<file path="src/rtl/gate_sweep_pkg.sv">
// Shared types for the gate sweep controller and its golden model.
package gate_sweep_pkg;

  typedef enum logic [1:0] {
    OP_AND  = 2'd0,
    OP_OR   = 2'd1,
    OP_XOR  = 2'd2,
    OP_NAND = 2'd3
  } op_e;

  typedef enum logic [1:0] {
    IDLE   = 2'd0,
    SETTLE = 2'd1,
    CHECK  = 2'd2,
    DONE   = 2'd3
  } state_e;

endpackage

</file>
<file path="src/rtl/gate_sweep_ctrl_golden.sv">
// Combinational golden model for an N-input AND/OR/XOR/NAND gate.
module gate_golden
  import gate_sweep_pkg::*;
#(
  parameter int N_IN = 2
) (
  input  op_e             op,
  input  logic [N_IN-1:0] vec,
  output logic            exp
);

  always_comb begin
    exp = 1'b0;
    case (op)
      OP_AND:  exp = &vec;
      OP_OR:   exp = |vec;
      OP_XOR:  exp = ^vec;
      OP_NAND: exp = ~&vec;
      default: exp = 1'b0;
    endcase
  end

endmodule

</file>
<file path="src/rtl/gate_sweep_ctrl.sv">
// Sweep controller: drives every input vector to a gate DUT and checks it against gate_golden.
// Optional stuck-output detection is built when GATE_SWEEP_STUCK_DETECT_EN is defined.
//
// state  | meaning
// IDLE   | waiting for start; results of the last sweep held
// SETTLE | stim held while the DUT output settles
// CHECK  | compare dut_out with golden, advance vector
// DONE   | one-cycle completion pulse, pass valid
module gate_sweep_ctrl
  import gate_sweep_pkg::*;
#(
  parameter int N_IN   = 2,
  parameter int SETTLE = 1
) (
  input  logic            clk,
  input  logic            rst_n,
  input  logic            start,
  input  logic [1:0]      op,
  input  logic            dut_out,
  output logic [N_IN-1:0] stim,
  output logic            busy,
  output logic            done,
  output logic            pass,
  output logic [N_IN:0]   err_count,
  output logic [N_IN-1:0] first_fail_vec,
`ifdef GATE_SWEEP_STUCK_DETECT_EN
  output logic            stuck0,
  output logic            stuck1,
`endif
  output logic            fail_seen
);

  localparam int CW = (SETTLE > 1) ? $clog2(SETTLE) : 1;
  localparam logic [CW-1:0]   SETTLE_LOAD = CW'(SETTLE - 1);
  localparam logic [N_IN-1:0] VEC_LAST    = '1;
  localparam logic [N_IN:0]   ERR_MAX     = {1'b1, {N_IN{1'b0}}};

  state_e            state_q, state_d;
  op_e               op_q, op_d;
  logic [CW-1:0]     cnt_q, cnt_d;
  logic [N_IN-1:0]   stim_q, stim_d;
  logic [N_IN-1:0]   ffv_q, ffv_d;
  logic [N_IN:0]     err_q, err_d;
  logic              pass_q, pass_d;
  logic              fs_q, fs_d;
  logic              golden;
  logic              mismatch;
`ifdef GATE_SWEEP_STUCK_DETECT_EN
  logic              all0_q, all0_d, all1_q, all1_d;
  logic              stuck0_q, stuck0_d, stuck1_q, stuck1_d;
`endif

  gate_golden #(.N_IN(N_IN)) u_golden (
    .op  (op_q),
    .vec (stim_q),
    .exp (golden)
  );

  // Case inequality so an X/Z DUT output is never mistaken for a match.
  assign mismatch = (dut_out !== golden);

  always_comb begin
    state_d = state_q;
    op_d    = op_q;
    cnt_d   = cnt_q;
    stim_d  = stim_q;
    ffv_d   = ffv_q;
    err_d   = err_q;
    pass_d  = pass_q;
    fs_d    = fs_q;
`ifdef GATE_SWEEP_STUCK_DETECT_EN
    all0_d   = all0_q;
    all1_d   = all1_q;
    stuck0_d = stuck0_q;
    stuck1_d = stuck1_q;
`endif
    case (state_q)
      IDLE: begin
        if (start) begin
          op_d    = op_e'(op);
          err_d   = '0;
          ffv_d   = '0;
          fs_d    = 1'b0;
          pass_d  = 1'b0;
          stim_d  = '0;
          cnt_d   = SETTLE_LOAD;
          state_d = gate_sweep_pkg::SETTLE;
`ifdef GATE_SWEEP_STUCK_DETECT_EN
          all0_d   = 1'b1;
          all1_d   = 1'b1;
          stuck0_d = 1'b0;
          stuck1_d = 1'b0;
`endif
        end
      end
      gate_sweep_pkg::SETTLE: begin
        if (cnt_q == '0) state_d = CHECK;
        else             cnt_d   = cnt_q - 1'b1;
      end
      CHECK: begin
        if (mismatch) begin
          if (err_q != ERR_MAX) err_d = err_q + 1'b1;
          if (!fs_q) begin
            ffv_d = stim_q;
            fs_d  = 1'b1;
          end
        end
`ifdef GATE_SWEEP_STUCK_DETECT_EN
        if (dut_out !== 1'b0) all0_d = 1'b0;
        if (dut_out !== 1'b1) all1_d = 1'b0;
`endif
        if (stim_q == VEC_LAST) begin
          pass_d  = ~(fs_q | mismatch);
          state_d = DONE;
`ifdef GATE_SWEEP_STUCK_DETECT_EN
          stuck0_d = all0_q & (dut_out === 1'b0);
          stuck1_d = all1_q & (dut_out === 1'b1);
`endif
        end else begin
          stim_d  = stim_q + 1'b1;
          cnt_d   = SETTLE_LOAD;
          state_d = gate_sweep_pkg::SETTLE;
        end
      end
      DONE:    state_d = IDLE;
      default: state_d = IDLE;
    endcase
  end

  always_ff @(posedge clk) begin
    if (!rst_n) begin
      state_q <= IDLE;
      op_q    <= OP_AND;
      cnt_q   <= '0;
      stim_q  <= '0;
      ffv_q   <= '0;
      err_q   <= '0;
      pass_q  <= 1'b0;
      fs_q    <= 1'b0;
`ifdef GATE_SWEEP_STUCK_DETECT_EN
      all0_q   <= 1'b0;
      all1_q   <= 1'b0;
      stuck0_q <= 1'b0;
      stuck1_q <= 1'b0;
`endif
    end else begin
      state_q <= state_d;
      op_q    <= op_d;
      cnt_q   <= cnt_d;
      stim_q  <= stim_d;
      ffv_q   <= ffv_d;
      err_q   <= err_d;
      pass_q  <= pass_d;
      fs_q    <= fs_d;
`ifdef GATE_SWEEP_STUCK_DETECT_EN
      all0_q   <= all0_d;
      all1_q   <= all1_d;
      stuck0_q <= stuck0_d;
      stuck1_q <= stuck1_d;
`endif
    end
  end

  assign stim           = stim_q;
  assign busy           = (state_q == gate_sweep_pkg::SETTLE) || (state_q == CHECK);
  assign done           = (state_q == DONE);
  assign pass           = pass_q;
  assign err_count      = err_q;
  assign first_fail_vec = ffv_q;
  assign fail_seen      = fs_q;
`ifdef GATE_SWEEP_STUCK_DETECT_EN
  assign stuck0         = stuck0_q;
  assign stuck1         = stuck1_q;
`endif

endmodule
</file>
<file path="config.mk">
export PLATFORM = ihp-sg13g2
export DESIGN_NAME = gate_sweep_ctrl
export DESIGN_NICKNAME = d
export VERILOG_FILES = /design/src/rtl/gate_sweep_pkg.sv /design/src/rtl/gate_sweep_ctrl_golden.sv /design/src/rtl/gate_sweep_ctrl.sv
export SDC_FILE = /design/constraint.sdc
export NUM_CORES = 1
export LEC_CHECK = 0
export BUFFER_PORTS_ARGS = -buffer_cell sg13g2_buf_2
export CAP_MARGIN = 40
export CELL_PAD_IN_SITES_DETAIL_PLACEMENT = 2
export CELL_PAD_IN_SITES_GLOBAL_PLACEMENT = 2
export CORE_AREA = 20 20 83 86
export CTS_BUF_LIST = sg13g2_buf_4 sg13g2_buf_8
export DETAILED_ROUTE_END_ITERATION = 12
export DIE_AREA = 0 0 103 106
export MAX_ROUTING_LAYER = Metal4
export PLACE_DENSITY_LB_ADDON = 0.1
export SYNTH_ARGS = -nofsm -noshare
export SYNTH_HDL_FRONTEND = slang
export SYNTH_SLANG_ARGS = --single-unit
</file>
<file path="constraint.sdc">
create_clock -name clk -period 1.5 [get_ports clk]
set_clock_uncertainty 0.1 [all_clocks]
set_input_delay 0 -clock clk [delete_from_list [all_inputs] [get_ports clk]]
set_output_delay 0 -clock clk [all_outputs]
set_load 0.02 [all_outputs]
</file>
==> run summary <==
Worst-path maximum fanout -> 8
Count of different cell masters after synthesis -> 25
Post-Place Worst Slack -> 135 ps
Status -> finished clean
DP Cell Count -> 115
Ant diodes -> 0
Mapped Cells -> 87
Netlist Area Pre-Place -> 0.00134 sq mm
Via density -> 5.68
DR iter-0 viols -> 23
Yosys warnings -> 1
Critical Setup Path Class -> reg2reg
Share of Yosys cell area claimed by the top area cell type -> 47.5%
Final HPWL DP -> 2310 um
Commonest register cell after synthesis -> dfrbpq_1
Vias in the first global route -> 768
Initial antenna violation count -> 0
GPL Wtd Cong -> 0.582
Clock Latency Late Sink -> 170 ps
TAP cells -> 0
Drc violations -> 0
Multi-input logic area -> 659 sq um
Post-CTS sizing -> 0
Hold Violations, Final -> 0
Hold/Removal Path Class -> in2reg
Core area -> 0.00377 sq mm
Number of synthesized register bits -> 13
Initial Util -> 35.5%
Maximum root-to-sink buffer count -> 2
RSZ-0062 raised after global routing -> no
Setup Fix Bufs, Post-CTS -> 0
Nets -> 132
Tot GR Track Use -> 6.08%
Max-fanout violation count -> 0
Congestion Overflow GR -> 0
Clock Sink Count -> 13
Root Buffer -> buf_4
Reg2reg start -> stim[0]$_SDFFE_PN0P_
First-pass GRT wire length -> 5060 um
Crit path time final -> 1370 ps
Vias post-DR -> 710
Fin. max-slew vios -> 0
Synth-to-Final Area Change -> 28.4%
Top-count cell post-synth -> dfrbpq_1
Fillers -> 260
CTS buffer count -> 3
Die area -> 0.0109 sq mm
Share of cells above drive strength 1 -> 18.4%
WHS -> 157 ps
Crit. End Element -> flip-flop
Tcrit/Tclk final -> 91.1%
Hold Startpoint -> dut_out
Chip height -> 106 um
Sequential area share after synthesis -> 47.5%
Clock transition at the registers of the reported paths -> 50 ps
CP startpoint kind -> flip-flop
Pwr/cell area -> 415 mW/mm^2
Max IR drop VDD -> 0.00513 V
Largest cells by area after synthesis -> dfrbpq_1 (48%), mux2_1 (5.4%), nand2_1 (5.4%)
WL per Instance -> 25.6 um
Maximum clock frequency -> 0.732 GHz
Top post-synthesis cells by count -> dfrbpq_1 (13), nand2_1 (10), nor2_1 (8)
Slew HR -> 87.5%
Reg2Reg Setup Slack -> 130 ps
Row count -> 16
Setup TNS -> 0 ps
Post-route ant nets -> 0
Final Cell Area -> 0.00172 sq mm
Final wirelength -> 3200 um
WP data required -> 1460 ps
Leakage -> 132 nW
Die X-Extent -> 103 um
CTS tree -> built
Htree depth -> 1
Final Setup Violations -> 0
# Max-Cap Violations -> 0
IO Count -> 17
DRT Pass-1 Iters -> 4
Placed Area -> 0.00157 sq mm
Pin count of the biggest net entering global routing -> 9
Crit. Startpoint -> stim[0]$_SDFFE_PN0P_
Synth area leader -> dfrbpq_1
Measured slew at the worst slew-check pin -> 313 ps
FF+latch area -> 637 sq um
Setup WS post-layout -> 133 ps
CP Data Arrival Time -> 1330 ps
Cell Count, Final, Fillers Out -> 125
Port bufs -> 16
Syn Area/Cell -> 15.4 sq um
==> power breakdown <==
group	internal [mW]	switching (mW)
clock	0.0759	0.0763
sequential	0.478	0.00795
combinational	0.0338	0.0426
==> worst max-delay path, stage by stage, from the launching register on <==
cell and delay, ps:
dfrbpq_1 270, nand2_2 100, mux2_1 140, nor2_2 60
xnor2_1 270, nand2b_1 160, mux2_1 160
==> area by class of cell <==
type	instances	share of cell area, %
Sequential cell	13	37.0
Tie cell	13	5.48
Timing Repair Buffer	25	15.5
Multi-Input combinational cell	67	38.3
Inverter	3	0.948
Clock inverter	1	0.316
Clock buffer	3	2.53
==> what timing repair did <==
item,4_1_cts,5_1_grt
hold buffers,6,0
setup endpoints to repair,0,0
hold endpoints to repair,5,0
==> cells in the final DEF (no fill, tap or decap), drive strengths merged, types with 2 or more instances in the layout <==
master	instances
nor2b	2
dlygate4sd3	6
nor4	2
tiehi	13
nor3	3
buf	22
a21oi	7
nand3	3
inv	4
and2	4
nand2	11
nor2	9
nand2b	5
a22oi	3
o21ai	5
a21o	4
mux2	4
dfrbpq	13
==> kinds of logic (layout without fill, tap and decap cells) <==
| family | after synthesis | in the layout | synth area share, % |
|---|---|---|---|
| AO/OA/AOI/OAI | 19 | 19 | 14.3 |
| XOR/XNOR | 1 | 1 | 1.08 |
| buffers and inverters | 6 | 32 | 2.84 |
| flip-flops | 13 | 13 | 47.5 |
| multiplexers | 4 | 4 | 5.41 |
| other | 1 | 13 | 0.541 |
| AND/OR/NAND/NOR | 43 | 43 | 28.3 |
==> state kept, by name (all words and copies together) (netlist names) <==
name	flops
state_q	2
pass	1
err_count	3
stim	2
first_fail_vec	2
fail_seen	1
op_q	2
==> per-layer routing <==
metal   routed length (um)  vias to the layer above  global-route usage, %
Metal5                   0                        -                      -
Metal2                1930                      324                   12.5
Metal1                   -                      373                      -
Metal4                  50                        0                      0
Metal3                1230                       13                   5.86
==> path summary, 6_finish.rpt <==
| kind | end | cells after the start |
|---|---|---|
| hold / removal | pass$_SDFFE_PN0P_ | 4 |
| hold reg to reg | op_q[0]$_SDFFE_PN0P_ | 2 |
| setup / recovery | err_count[0]$_SDFFE_PN0P_ | 6 |
| setup reg to reg | err_count[0]$_SDFFE_PN0P_ | 6 |
==> metrics by stage <==
step	power [mW]	util (%)
CTS	0.719	45.6
finish	0.715	45.6
detailed placement	0.557	41.7
floorplan	0.533	-
global placement	0.554	41.7
global route	0.742	45.6
(Power assumes the default switching activity.)
